**config.mk**
```make
export PLATFORM = asap7
export DESIGN_NAME = commit_trace_buffer
export DESIGN_NICKNAME = d
export VERILOG_FILES = /design/src/rtl/trace_pkg.sv /design/src/rtl/trace_fifo.sv /design/src/rtl/commit_trace_buffer.sv
export SDC_FILE = /design/constraint.sdc
export NUM_CORES = 1
export LEC_CHECK = 0
export BUFFER_PORTS_ARGS = -buffer_cell BUFx3_ASAP7_75t_R
export CORE_ASPECT_RATIO = 0.8
export CORE_MARGIN = 1.5
export CORE_UTILIZATION = 50
export CORNER = TC
export CTS_BUF_LIST = BUFx8_ASAP7_75t_R
export DETAILED_ROUTE_END_ITERATION = 6
export PLACE_DENSITY = 0.68
export SLEW_MARGIN = 20
export SYNTH_ARGS = -nofsm -noshare
export SYNTH_HDL_FRONTEND = slang
export SYNTH_HIERARCHICAL = 1
export SYNTH_MINIMUM_KEEP_SIZE = 0
export SYNTH_SLANG_ARGS = --single-unit
```
**constraint.sdc**
```tcl
# times in ps, capacitances in fF
create_clock -name clk -period 730 [get_ports clk]
set_input_delay 146 -clock clk [delete_from_list [all_inputs] [get_ports clk]]
set_output_delay 146 -clock clk [all_outputs]
set_load 3 [all_outputs]
```
**src/rtl/trace_pkg.sv**
```systemverilog
// Shared types for the commit trace recorder.
// TRACE_CYCLE_STAMP_EN adds a 32-bit capture-cycle field to every record.
package trace_pkg;

    typedef enum logic [2:0] {
        REG   = 3'd0,
        LOAD  = 3'd1,
        STORE = 3'd2,
        HALT  = 3'd3,
        OTHER = 3'd4
    } trace_kind_e;

    localparam logic [15:0] TRACE_DROP_MAX = 16'hFFFF;

    typedef struct packed {
`ifdef TRACE_CYCLE_STAMP_EN
        logic [31:0] cycle;
`endif
        trace_kind_e kind;
        logic [31:0] inum;
        logic [15:0] pc;
        logic [3:0]  reg_id;
        logic [15:0] data;
        logic [15:0] addr;
    } trace_rec_t;

endpackage

```
**src/rtl/trace_fifo.sv**
```systemverilog
// Generic synchronous FIFO; pointers carry one extra bit so full and empty
// are told apart by the MSB. A push into a full FIFO succeeds only with a pop.
module trace_fifo #(
    parameter int  DEPTH = 16,
    parameter type T     = logic [7:0]
) (
    input  logic                   clk,
    input  logic                   rst,
    input  logic                   push,
    input  logic                   pop,
    input  T                       din,
    output T                       head,
    output logic                   full,
    output logic                   empty,
    output logic [$clog2(DEPTH):0] count
);
    localparam int AW = $clog2(DEPTH);

    T           mem [DEPTH];
    logic [AW:0] wr_q, wr_d;
    logic [AW:0] rd_q, rd_d;
    logic        do_push, do_pop;

    assign empty   = (wr_q == rd_q);
    assign full    = (wr_q[AW] != rd_q[AW]) && (wr_q[AW-1:0] == rd_q[AW-1:0]);
    assign count   = wr_q - rd_q;
    assign do_pop  = pop & ~empty;
    assign do_push = push & (~full | do_pop);
    assign wr_d    = wr_q + (AW+1)'(do_push);
    assign rd_d    = rd_q + (AW+1)'(do_pop);
    assign head    = mem[rd_q[AW-1:0]];

    always_ff @(posedge clk or posedge rst) begin
        if (rst) begin
            wr_q <= '0;
            rd_q <= '0;
        end else begin
            wr_q <= wr_d;
            rd_q <= rd_d;
        end
    end

    always_ff @(posedge clk) begin
        if (do_push) mem[wr_q[AW-1:0]] <= din;
    end

endmodule

```
**src/rtl/commit_trace_buffer.sv**
```systemverilog
// Classifies each retiring instruction, numbers it and queues it for a
// valid/ready consumer. Optional cycle stamp under TRACE_CYCLE_STAMP_EN.
module commit_trace_buffer
    import trace_pkg::*;
#(
    parameter int DEPTH  = 16,
    parameter int INUM_W = 32
) (
    input  logic        clk,
    input  logic        rst,
    input  logic        cap_en,
    input  logic [15:0] pc,
    input  logic        reg_write,
    input  logic [3:0]  write_reg,
    input  logic [15:0] write_data,
    input  logic        mem_read,
    input  logic        mem_write,
    input  logic [15:0] mem_addr,
    input  logic [15:0] mem_wdata,
    input  logic        hlt,
    output logic        out_valid,
    input  logic        out_ready,
    output trace_rec_t  out_rec,
    output logic        overflow,
    output logic [15:0] drop_cnt,
    output logic        done
);
    localparam int AW = $clog2(DEPTH);

    typedef enum logic {CAPTURE = 1'b0, DRAIN = 1'b1} state_e;

    state_e              state_q, state_d;
    logic [INUM_W-1:0]   inum_q;
    logic                overflow_q;
    logic [15:0]         drop_cnt_q;
    logic                done_q;
`ifdef TRACE_CYCLE_STAMP_EN
    logic [31:0]         cycle_q;
`endif

    trace_rec_t  rec_d, head;
    logic        gen, full, empty, pop_ok, accept, drop;
    logic [AW:0] count, occ_d;

    assign gen    = cap_en && (state_q == CAPTURE);
    assign pop_ok = out_ready & ~empty;
    assign accept = gen & (~full | pop_ok);
    assign drop   = gen & full & ~pop_ok;
    assign occ_d  = count + (AW+1)'(accept) - (AW+1)'(pop_ok);

    always_comb begin
        rec_d      = '0;
        rec_d.inum = 32'(inum_q);
        rec_d.pc   = pc;
`ifdef TRACE_CYCLE_STAMP_EN
        rec_d.cycle = cycle_q;
`endif
        if (reg_write && mem_read) begin
            rec_d.kind   = LOAD;
            rec_d.reg_id = write_reg;
            rec_d.data   = write_data;
            rec_d.addr   = mem_addr;
        end else if (reg_write) begin
            rec_d.kind   = REG;
            rec_d.reg_id = write_reg;
            rec_d.data   = write_data;
        end else if (hlt) begin
            rec_d.kind   = HALT;
        end else if (mem_write) begin
            rec_d.kind   = STORE;
            rec_d.addr   = mem_addr;
            rec_d.data   = mem_wdata;
        end else begin
            rec_d.kind   = OTHER;
        end
    end

    // A dropped HALT still ends capture.
    assign state_d = (gen && rec_d.kind == HALT) ? DRAIN : state_q;

    always_ff @(posedge clk or posedge rst) begin
        if (rst) begin
            state_q    <= CAPTURE;
            inum_q     <= '0;
            overflow_q <= 1'b0;
            drop_cnt_q <= '0;
            done_q     <= 1'b0;
`ifdef TRACE_CYCLE_STAMP_EN
            cycle_q    <= '0;
`endif
        end else begin
            state_q <= state_d;
            done_q  <= (state_d == DRAIN) && (occ_d == '0);
            if (gen) inum_q <= inum_q + 1'b1;
            if (drop) begin
                overflow_q <= 1'b1;
                if (drop_cnt_q != TRACE_DROP_MAX) drop_cnt_q <= drop_cnt_q + 16'd1;
            end
`ifdef TRACE_CYCLE_STAMP_EN
            cycle_q <= cycle_q + 32'd1;
`endif
        end
    end

    trace_fifo #(.DEPTH(DEPTH), .T(trace_rec_t)) u_fifo (
        .clk   (clk),
        .rst   (rst),
        .push  (gen),
        .pop   (out_ready),
        .din   (rec_d),
        .head  (head),
        .full  (full),
        .empty (empty),
        .count (count)
    );

    assign out_valid = ~empty;
    assign out_rec   = empty ? '0 : head;
    assign overflow  = overflow_q;
    assign drop_cnt  = drop_cnt_q;
    assign done      = done_q;

endmodule
```
==> flow_metrics.py, run 1 <==
metrics = {
    "synth": {
        "synth_cell_types": 37,
        "yosys_register_bits": 1453,
        "yosys.cell_count.top_type": "NAND2x1",
        "async_reset_ff_frac": 0.0420,
        "synthTopCellsByCount": "NAND2x1 (2098), OA21x2 (1396), DFFHQNx1 (1392)",
        "syn_inst": 7778,
        "synth_ff_type": "DFFHQNx1",
        "syn_area_sq_um": 1010,
        "synth_top_cell_by_area": "DFFHQNx1",
        "synth.area.top_cells": "DFFHQNx1 (40%), NAND2x1 (18%), OA21x2 (14%)",
        "ys_seq_area_frac": 0.426,
        "ys_warn_count": 33,
        "avgSynthCellArea_sq_um": 0.129,
        "netlist.area_leader.share": 0.403,
    },
    "route": {
        "drc": 0,
        "viasPerCell": 8.01,
        "wl_per_cell_microns": 2.61,
        "wl_m4_microns": 1870,
        "m2_length_microns": 9120,
        "highest_layer": "M5",
        "drtPass1Iterations": 4,
        "dr_total_vias": 65681,
        "wl_m3_microns": 9980,
        "antenna_left": 0,
        "initialDrtViolationCount": 1343,
        "drt-total-wl_microns": 21400,
    },
    "floorplan": {
        "start_util": 0.503,
        "die_h_microns": 43.1,
        "die_x_microns": 53.2,
        "core_sq_um": 2000,
        "dieArea_sq_um": 2290,
        "rows": 148,
        "pin_count": 182,
    },
    "critical_path": {
        "critPathBufInv": 3,
        "critPathCaptureType": "output pin",
        "crit_slowest_cell": "OA211x2",
        "critPathMaxStageDelay_ps": 116,
        "cp_top_family": "compound AO/OA/AOI/OAI gates",
        "crit_chain": "BUFx3 > BUFx10 > OA211x2 > OA33x2 > AND3x1 > AND2x2 > BUFx3",
        "critPathArrivalTime_ps": 621,
        "path_class": "reg2out",
        "crit_top_cell": "BUFx3",
        "crit_fanout": 110,
        "worstSetupStartpointType": "flip-flop",
        "crit_required_ps": 584,
    },
    "sta": {
        "worst_pin_slew_ps": 337,
        "finalMaxSlewViolations": 28,
        "max_freq_mhz": 1300,
        "worst_slack_ps": -36.7,
        "timing.slew.headroom": -0.0516,
        "rsz0062_at_grt": "no",
        "fin_crit_sh": 1.05,
        "fin_crit_ps": 767,
        "finalHoldViolations": 0,
        "fin_hold_ws_ps": 56.3,
        "skew_ps": 8.32,
        "setup_viol_count_final": 11,
    },
    "power": {
        "p_sw_w": 0.00350,
        "seqPwrFrac": 0.400,
        "internal_power_w": 0.00734,
        "p_per_area_nw_per_um2": 10500,
        "swShare": 0.323,
        "combPwrFrac": 0.431,
        "power.share.clock": 0.169,
        "max-vdd-ir-drop_uv": 3980,
        "leakage_nw": 976,
    },
    "clock_tree": {
        "clk_latency_ps": 110,
        "cts_tree": "built",
        "clkTransAtPathRegs_ps": 16,
        "cts_htree_levels": 4,
        "clock-sinks": 1453,
        "cts_hold_buffers": 0,
        "cts_buffers": 169,
        "cts_root_buf": "BUFx8",
        "cts_buffer_depth": 3,
    },
    "layout": {
        "syn2layout_area_growth_pct": 2.53,
        "layout.nets": 7700,
        "drive_above_1_share": 0.375,
        "layout.cells.non_filler": 8200,
        "antenna_cells": 0,
    },
    "grt": {
        "overflow": 0,
        "grt_pass1_vias": 57609,
        "grt_pass1_wl_microns": 32300,
        "grt_use_total": 0.109,
        "grt_max_degree": 175,
    },
    "place": {
        "gp_congestion": 0.557,
        "dp_hpwl_microns": 11900,
        "dp.cells": 7888,
        "io_buffers": 181,
    },
    "hold_path": {
        "hp-class": "reg2reg",
    },
    "run_status": {
        "status": "finished with violations",
        "violations": "max-slew violations, negative setup slack",
    },
    "run": {
        "drv_cap": 0,
    },
}
-- state kept, by name (all words and copies together), names as in the netlist --
name and flops:
u_fifo/mem 1392, inum_q 32, drop_cnt 16, u_fifo/rd_q 5, u_fifo/wr_q 5, done 1
overflow 1, state_q 1
-- layer usage --
metal | global-route usage | up-vias
M1 | - | 25306
M2 | 0.279 | 36595
M3 | 0.215 | 3357
M4 | 0.0204 | 423
M5 | 0.0174 | 0
M6 | 0 | 0
M7 | 0 | -
-- layout by cell type, fill, tap and decap left out, drive strengths merged, types with 5 or more instances in the layout --
| master | instances |
|---|---|
| OR5 | 15 |
| OAI21 | 6 |
| DFFHQN | 1392 |
| XOR2 | 6 |
| DFFASRHQN | 61 |
| OA33 | 87 |
| OA21 | 1396 |
| AND3 | 91 |
| NAND2 | 2098 |
| TIEHI | 61 |
| AND2 | 117 |
| XNOR2 | 47 |
| OR3 | 113 |
| OR2 | 5 |
| AO22 | 16 |
| INV | 869 |
| OA211 | 698 |
| OR4 | 113 |
| NOR2 | 12 |
| AO21 | 26 |
| BUF | 511 |
-- final cells by class --
class	instances	area, sq um
sequential	1453	429
tie	61	2.67
tap	446	13.0
inverter	771	33.9
fill	9925	971
multi-input combinational	4860	479
clock buffer	206	36.0
clock inverter	98	4.93
timing repair buffer	305	33.0
-- path summary, 6_finish.rpt --
path                                startpoint          endpoint  slack [ps]  depth (start not counted)
worst min register to register        overflow          overflow          56                          1
worst max-delay path            u_fifo/rd_q[0]        out_rec[4]         -37                          7
min in group asynchronous                  rst    u_fifo/wr_q[3]          59                          2
worst min-delay path                  overflow          overflow          56                          1
worst max register to register  u_fifo/rd_q[3]  u_fifo/mem[2][6]         164                          7
max in group asynchronous                  rst        inum_q[29]         589                          3
-- logic make-up (layout without fill, tap and decap cells) --
| logic type | after synthesis | in the layout | share of synthesized area |
|---|---|---|---|
| compound gates | 2233 | 2233 | 0.241 |
| xor+xnor | 53 | 53 | 0.00855 |
| fa+ha+maj | 3 | 3 | 0.000609 |
| buf+inv | 1463 | 1380 | 0.0975 |
| flops | 1453 | 1453 | 0.426 |
| other cells | 2 | 61 | 0.0000869 |
| simple gates | 2571 | 2571 | 0.226 |
-- per-stage QoR --
stage / utilization / setup TNS [ps] / cell area [sq um] / setup slack, ps / total power, W
finish: 0.515 / -159 / 1030 / -36.7 / 0.0108
global route: 0.515 / 0 / 1030 / 4.14 / 0.0112
CTS: 0.514 / 0 / 1030 / 6.38 / 0.0108
detailed placement: 0.494 / 0 / 989 / 138 / 0.00904
global placement: 0.494 / 0 / 989 / 132 / 0.00902
floorplan: - / 0 / 1010 / 233 / 0.00836
-- what timing repair did --
action                                  in CTS  in global routing
endpoints found under the setup margin       0                 28
setup buffers                                0                  3
gates resized for setup                      0                  1
-- power groups by stage --
stage	Sequential, W	Clock (W)	Combinational [W]
5_1_grt	0.00438	0.00193	0.00488
2_1_floorplan	0.00436	0	0.00400
3_3_place_gp	0.00441	0	0.00461
3_5_place_dp	0.00442	0	0.00462
4_1_cts	0.00434	0.00184	0.00464
6_report	0.00434	0.00183	0.00467
(Power assumes the default switching activity.)
==> run 2, diff against run 1 <==
--- a/config.mk
+++ b/config.mk
@@ -12,7 +12,9 @@
 export CORNER = TC
 export CTS_BUF_LIST = BUFx8_ASAP7_75t_R
 export DETAILED_ROUTE_END_ITERATION = 6
-export PLACE_DENSITY = 0.68
+export GPL_ROUTABILITY_DRIVEN = 0
+export PLACE_DENSITY = 0.71
+export RECOVER_POWER = 100
 export SLEW_MARGIN = 20
 export SYNTH_ARGS = -nofsm -noshare
 export SYNTH_HDL_FRONTEND = slang
==> constraint.sdc (replaced) <==
# times in ps, capacitances in fF
create_clock -name clk -period 630 [get_ports clk]
set_input_delay 126 -clock clk [delete_from_list [all_inputs] [get_ports clk]]
set_output_delay 126 -clock clk [all_outputs]
set_load 3 [all_outputs]
==> run 2 against run 1 <==
The run still ends with max-slew violations, negative setup slack unresolved; die area did not move; first-iteration DRC count grew 12%; final area barely moved; global-route usage is 0.16 points higher; flip-flop and latch count stayed put; via count up 0.86%; clock-buffer cell count grew 8; critical path type unchanged; highest routed layer unchanged.
==> flow_metrics.py, run 2 (synthesis results as in run 1) <==
metrics = {
    "sta": {
        "finalMaxSlewViolations": 276,
        "worst_slack_ps": -32.4,
        "max_freq_mhz": 1510,
        "setup_tns_ps": -547,
        "worst_pin_slew_ps": 443,
        "fin_crit_ps": 662,
        "timing.slew.headroom": -0.386,
        "skew_ps": 7.76,
        "setup_viol_count_final": 32,
        "fin_crit_sh": 1.05,
        "finalHoldViolations": 0,
    },
    "route": {
        "drt-total-wl_microns": 21800,
        "antenna_left": 0,
        "drc": 0,
        "wl_m3_microns": 10200,
        "wl_per_cell_microns": 2.65,
        "initialDrtViolationCount": 1503,
        "m2_length_microns": 9070,
        "viasPerCell": 8.06,
        "wl_m4_microns": 2060,
        "drtPass1Iterations": 5,
        "dr_total_vias": 66248,
    },
    "power": {
        "finalPower_w": 0.0127,
        "leakage_nw": 970,
        "p_per_area_nw_per_um2": 12300,
        "p_sw_w": 0.00408,
        "swShare": 0.323,
        "power.share.clock": 0.171,
        "seqPwrFrac": 0.396,
        "combPwrFrac": 0.433,
        "max-vdd-ir-drop_uv": 5640,
        "internal_power_w": 0.00857,
    },
    "grt": {
        "overflow": 0,
        "grt_use_total": 0.111,
        "grt_pass1_wl_microns": 32700,
        "grt_pass1_vias": 58576,
        "grt_max_degree": 130,
    },
    "floorplan": {
        "pin_count": 182,
        "die_x_microns": 53.2,
        "die_h_microns": 43.1,
        "core_sq_um": 2000,
        "rows": 148,
        "dieArea_sq_um": 2290,
        "start_util": 0.503,
    },
    "hold_path": {
        "min_to": "state_q",
        "hold_depth": 2,
        "hp-start": "cap_en",
        "hp-class": "in2reg",
    },
    "layout": {
        "antenna_cells": 0,
        "postLayoutCellArea_sq_um": 1030,
        "final_common_cell": "NAND2x1",
        "syn2layout_area_growth_pct": 2.61,
        "drive_above_1_share": 0.376,
        "layout.nets": 7731,
        "final_cell_mix": "NAND2x1 (2098), OA21x2 (1396), DFFHQNx1 (1392), INVx1 (829), OA211x2 (698)",
        "post-route-util": 0.516,
        "largest_reg_flops": 1392,
    },
    "critical_path": {
        "r2r_slack_ps": 13,
        "path_class": "reg2out",
        "critPathArrivalTime_ps": 536,
        "timing.rr.start": "u_fifo/rd_q[3]",
        "worstSetupStartpointType": "flip-flop",
        "critPathCaptureType": "output pin",
        "crit_fanout": 91,
        "reg2regPathDepth": 7,
        "crit_required_ps": 504,
        "r2r-end": "u_fifo/mem[12][68]",
    },
    "clock_tree": {
        "cts_hold_buffers": 0,
        "clk_latency_ps": 112,
        "clkTransAtPathRegs_ps": 16,
        "cts_tree": "built",
        "cts_buffer_depth": 3,
        "clock-sinks": 1453,
        "cts_htree_levels": 4,
        "cts_root_buf": "BUFx8",
        "cts_buffers": 169,
    },
    "run_status": {
        "status": "finished with violations",
        "violations": "max-slew violations, negative setup slack",
    },
    "place": {
        "dp_slack_ps": 64.1,
        "io_buffers": 181,
        "dp_hpwl_microns": 12500,
        "placed_cell_area_sq_um": 993,
    },
    "run": {
        "drv_cap": 0,
    },
}
## run 2: cell types whose count changed in the layout (fill, tap and decap cells not counted), moves of 3 or more
cell	previous run	this run
BUFx3	234	188
AO21x2	16	1
INVx3	11	4
BUFx4f	0	3
BUFx6f	48	17
AO21x1	10	25
INVx1	841	829
BUFx8	206	215
BUFx10	18	8
BUFx2	0	101
BUFx12f	0	8
## run 2: what timing repair did
item	4_1_cts	5_1_grt
resized for setup	9	46
gates cloned	0	3
setup endpoints to repair	78	82
pin swaps	1	53
setup buffers	3	3
## run 2: how the worst max path moves through the flow
stage / startpoint / to / slack [ps] / cells past startpoint
after global routing: u_fifo/rd_q[0] / out_rec[7] / -43 / 9
after detailed placement: cap_en / u_fifo/mem[4][8] / 64 / 9
after global placement: cap_en / u_fifo/mem[4][8] / 68 / 9
after floorplan: u_fifo/wr_q[2] / out_rec[77] / 153 / 8
after CTS: u_fifo/rd_q[0] / out_rec[70] / 0.2 / 9
final: u_fifo/rd_q[0] / out_rec[5] / -32 / 8
## run 2: critical path, stage by stage (launching register included)
cell and delay [ps]:
DFFASRHQNx1 61, BUFx3 27, BUFx6f 27, BUFx12f 36, OA211x2 91, OA33x2 42, AND3x1 18, AND2x2 19
BUFx3 22
## run 2: layout make-up
cell class	count	area (sq um)
Inverter	771	33.9
Clock buffer	214	37.4
Clock inverter	83	4.30
Sequential cell	1453	429
Tie cell	61	2.67
Timing Repair Buffer	336	33.5
Multi-Input combinational cell	4860	479
Fill cell	9975	970
Tap cell	446	13.0
## run 2: power by group through the flow
stage | Combinational [W] | Clock [W] | Sequential [W]
6_report | 0.00548 | 0.00216 | 0.00502
5_1_grt | 0.00572 | 0.00227 | 0.00506
4_1_cts | 0.00541 | 0.00217 | 0.00502
3_5_place_dp | 0.00538 | 0 | 0.00511
3_3_place_gp | 0.00536 | 0 | 0.00510
2_1_floorplan | 0.00463 | 0 | 0.00505
## run 2: stage by stage
step,hold slack [ps],std cells
floorplan,53.9,7837
global placement,56.4,7916
detailed placement,56.5,7916
CTS,26.9,8216
global route,31.6,8224
finish,44.0,8224
## run 2: layer usage
layer	vias up	GRT usage	part of all wire
M5	0	0.0195	0.022
M6	0	0	0
M1	25362	-	-
M3	3648	0.217	0.47
M2	36849	0.280	0.42
M4	389	0.0225	0.094
M7	-	0	0
==> run 3, diff against run 2 <==
--- a/config.mk
+++ b/config.mk
@@ -8,12 +8,11 @@
 export BUFFER_PORTS_ARGS = -buffer_cell BUFx3_ASAP7_75t_R
 export CORE_ASPECT_RATIO = 0.8
 export CORE_MARGIN = 1.5
-export CORE_UTILIZATION = 50
+export CORE_UTILIZATION = 30
 export CORNER = TC
 export CTS_BUF_LIST = BUFx8_ASAP7_75t_R
 export DETAILED_ROUTE_END_ITERATION = 6
 export GPL_ROUTABILITY_DRIVEN = 0
-export PLACE_DENSITY = 0.71
 export RECOVER_POWER = 100
 export SLEW_MARGIN = 20
 export SYNTH_ARGS = -nofsm -noshare
@@ -21,3 +20,4 @@
 export SYNTH_HIERARCHICAL = 1
 export SYNTH_MINIMUM_KEEP_SIZE = 0
 export SYNTH_SLANG_ARGS = --single-unit
+export TNS_END_PERCENT = 100
==> run 3 against run 2 <==
The run ends with negative setup slack unresolved; global-route usage fell by 3.2 points; sequential power barely moved; highest routed layer is now M6; flip-flop and latch count did not move; clock-buffer cell count rose by 6.
==> flow_metrics.py, run 3 (synthesis results as in run 1) <==
metrics = {
    "route": {
        "drtPass1Iterations": 6,
        "drt-total-wl_microns": 26200,
        "dr_total_vias": 68877,
        "initialDrtViolationCount": 1690,
        "wl_per_cell_microns": 3.10,
        "viasPerCell": 8.13,
        "drc": 0,
        "antenna_left": 0,
    },
    "run_status": {
        "violations": "negative setup slack",
        "status": "finished with violations",
    },
    "sta": {
        "worst_pin_slew_ps": 258,
        "fin_hold_ws_ps": 31.3,
        "fin_crit_sh": 1.04,
        "fin_crit_ps": 656,
        "rsz0062_at_grt": "yes",
        "setup_viol_count_final": 42,
        "max_freq_mhz": 1520,
        "finalMaxSlewViolations": 0,
        "finalHoldViolations": 0,
        "timing.slew.headroom": 0.193,
        "worst_slack_ps": -26.1,
        "skew_ps": 10.9,
    },
    "power": {
        "leakage_nw": 1040,
        "combPwrFrac": 0.456,
        "internal_power_w": 0.00895,
        "seqPwrFrac": 0.377,
        "finalPower_w": 0.0133,
        "p_per_area_nw_per_um2": 12500,
        "p_sw_w": 0.00437,
        "max-vdd-ir-drop_uv": 4000,
        "swShare": 0.328,
        "power.share.clock": 0.167,
    },
    "critical_path": {
        "cp_top_family": "buffers and inverters",
        "worstSetupStartpointType": "flip-flop",
        "r2r_slack_ps": 114,
        "critPathCaptureType": "output pin",
        "critPathArrivalTime_ps": 530,
        "critPathMaxStageDelay_ps": 83,
        "crit_fanout": 60,
        "crit_required_ps": 504,
        "critPathBufInv": 4,
        "path_class": "reg2out",
        "crit_slowest_cell": "OA211x2",
        "crit_chain": "BUFx3 > BUFx6f > BUFx10 > OA211x2 > OR4x1 > AND3x2 > AND2x2 > BUFx3",
        "crit_top_cell": "BUFx3",
    },
    "clock_tree": {
        "cts_root_buf": "BUFx8",
        "cts_buffer_depth": 4,
        "clkTransAtPathRegs_ps": 16,
        "cts_hold_buffers": 0,
        "cts_buffers": 181,
        "clock-sinks": 1453,
        "cts_htree_levels": 4,
        "clk_latency_ps": 126,
        "cts_tree": "built",
    },
    "floorplan": {
        "die_h_microns": 54.8,
        "die_x_microns": 67.8,
        "rows": 191,
        "dieArea_sq_um": 3710,
        "start_util": 0.302,
        "core_sq_um": 3340,
        "pin_count": 182,
    },
    "hold_path": {
        "hp-class": "in2reg",
    },
    "place": {
        "io_buffers": 181,
        "dp_hpwl_microns": 14800,
        "placed_cell_area_sq_um": 1000,
        "dp.cells": 8064,
    },
    "layout": {
        "drive_above_1_share": 0.392,
        "syn2layout_area_growth_pct": 5.99,
        "final_common_cell": "NAND2x1",
        "layout.cells.non_filler": 8467,
        "nFillCells": 14515,
        "layout.nets": 7848,
        "postLayoutCellArea_sq_um": 1070,
        "antenna_cells": 0,
        "largest_reg_flops": 1392,
        "final_cell_mix": "NAND2x1 (2082), OA21x2 (1396), DFFHQNx1 (1392), INVx1 (826), OA211x2 (698)",
    },
    "grt": {
        "overflow": 0,
        "grt_pass1_vias": 59820,
        "grt_pass1_wl_microns": 36500,
        "grt_use_total": 0.0784,
        "grt_max_degree": 89,
    },
    "run": {
        "drv_cap": 0,
    },
}
-- run 3: changes by cell type in the layout (fill, tap and decap cells not counted), moves of 16 or more --
cell,change
BUFx12f,+21
BUFx2,-97
BUFx3,+65
NAND2x2,+16
BUFx6f,+69
AND3x1,-16
BUFx10,+17
NAND2x1,-16
-- run 3: final cells by class --
| type | count | area (sq um) | area share |
|---|---|---|---|
| multi-input combinational | 4860 | 482 | 0.451 |
| sequential | 1453 | 429 | 0.402 |
| timing repair buffer | 439 | 59.3 | 0.0556 |
| clock buffer | 220 | 38.5 | 0.0361 |
| inverter | 771 | 34.1 | 0.0320 |
| tap | 575 | 16.8 | 0.0157 |
| clock inverter | 86 | 4.49 | 0.00421 |
| tie | 61 | 2.67 | 0.00250 |
| timing repair inverter | 2 | 0.190 | 0.000178 |
-- run 3: power by group through the flow --
stage	Clock [W]	Sequential, W	Combinational [W]
floorplan	0	0.00505	0.00463
global placement	0	0.00510	0.00551
detailed placement	0	0.00511	0.00553
CTS	0.00225	0.00502	0.00570
global route	0.00235	0.00507	0.00633
finish	0.00223	0.00502	0.00608
-- run 3: what timing repair did --
item                       4_1_cts  5_1_grt
setup endpoints to repair       87       86
gates resized for setup         86      150
cloned                           7       32
pin swaps                       57       92
setup buffers                   12       45
-- run 3: per-layer routing --
layer	track usage	vias up	routed length (microns)
M7	0	-	0
M6	0.000778	0	8
M5	0.0129	5	595
M4	0.0169	454	2230
M3	0.153	3776	12100
M2	0.199	39047	11300
M1	-	25595	-
-- run 3: worst paths after layout --
path	cells past startpoint	to	start
min reg2reg	1	overflow	overflow
max	8	out_rec[5]	u_fifo/rd_q[1]
max reg2reg	7	u_fifo/mem[5][49]	u_fifo/rd_q[3]
min in group asynchronous	2	u_fifo/wr_q[2]	rst
max in group asynchronous	3	inum_q[2]	rst
min	2	state_q	cap_en
-- run 3: through the flow --
stage,worst slack [ps],utilization,setup TNS (ps)
after floorplan,153,-,0
after global placement,100,0.299,0
after detailed placement,86.0,0.300,0
after CTS,-6.73,0.314,-47.4
after global routing,-59.6,0.320,-1787
final,-26.1,0.320,-376
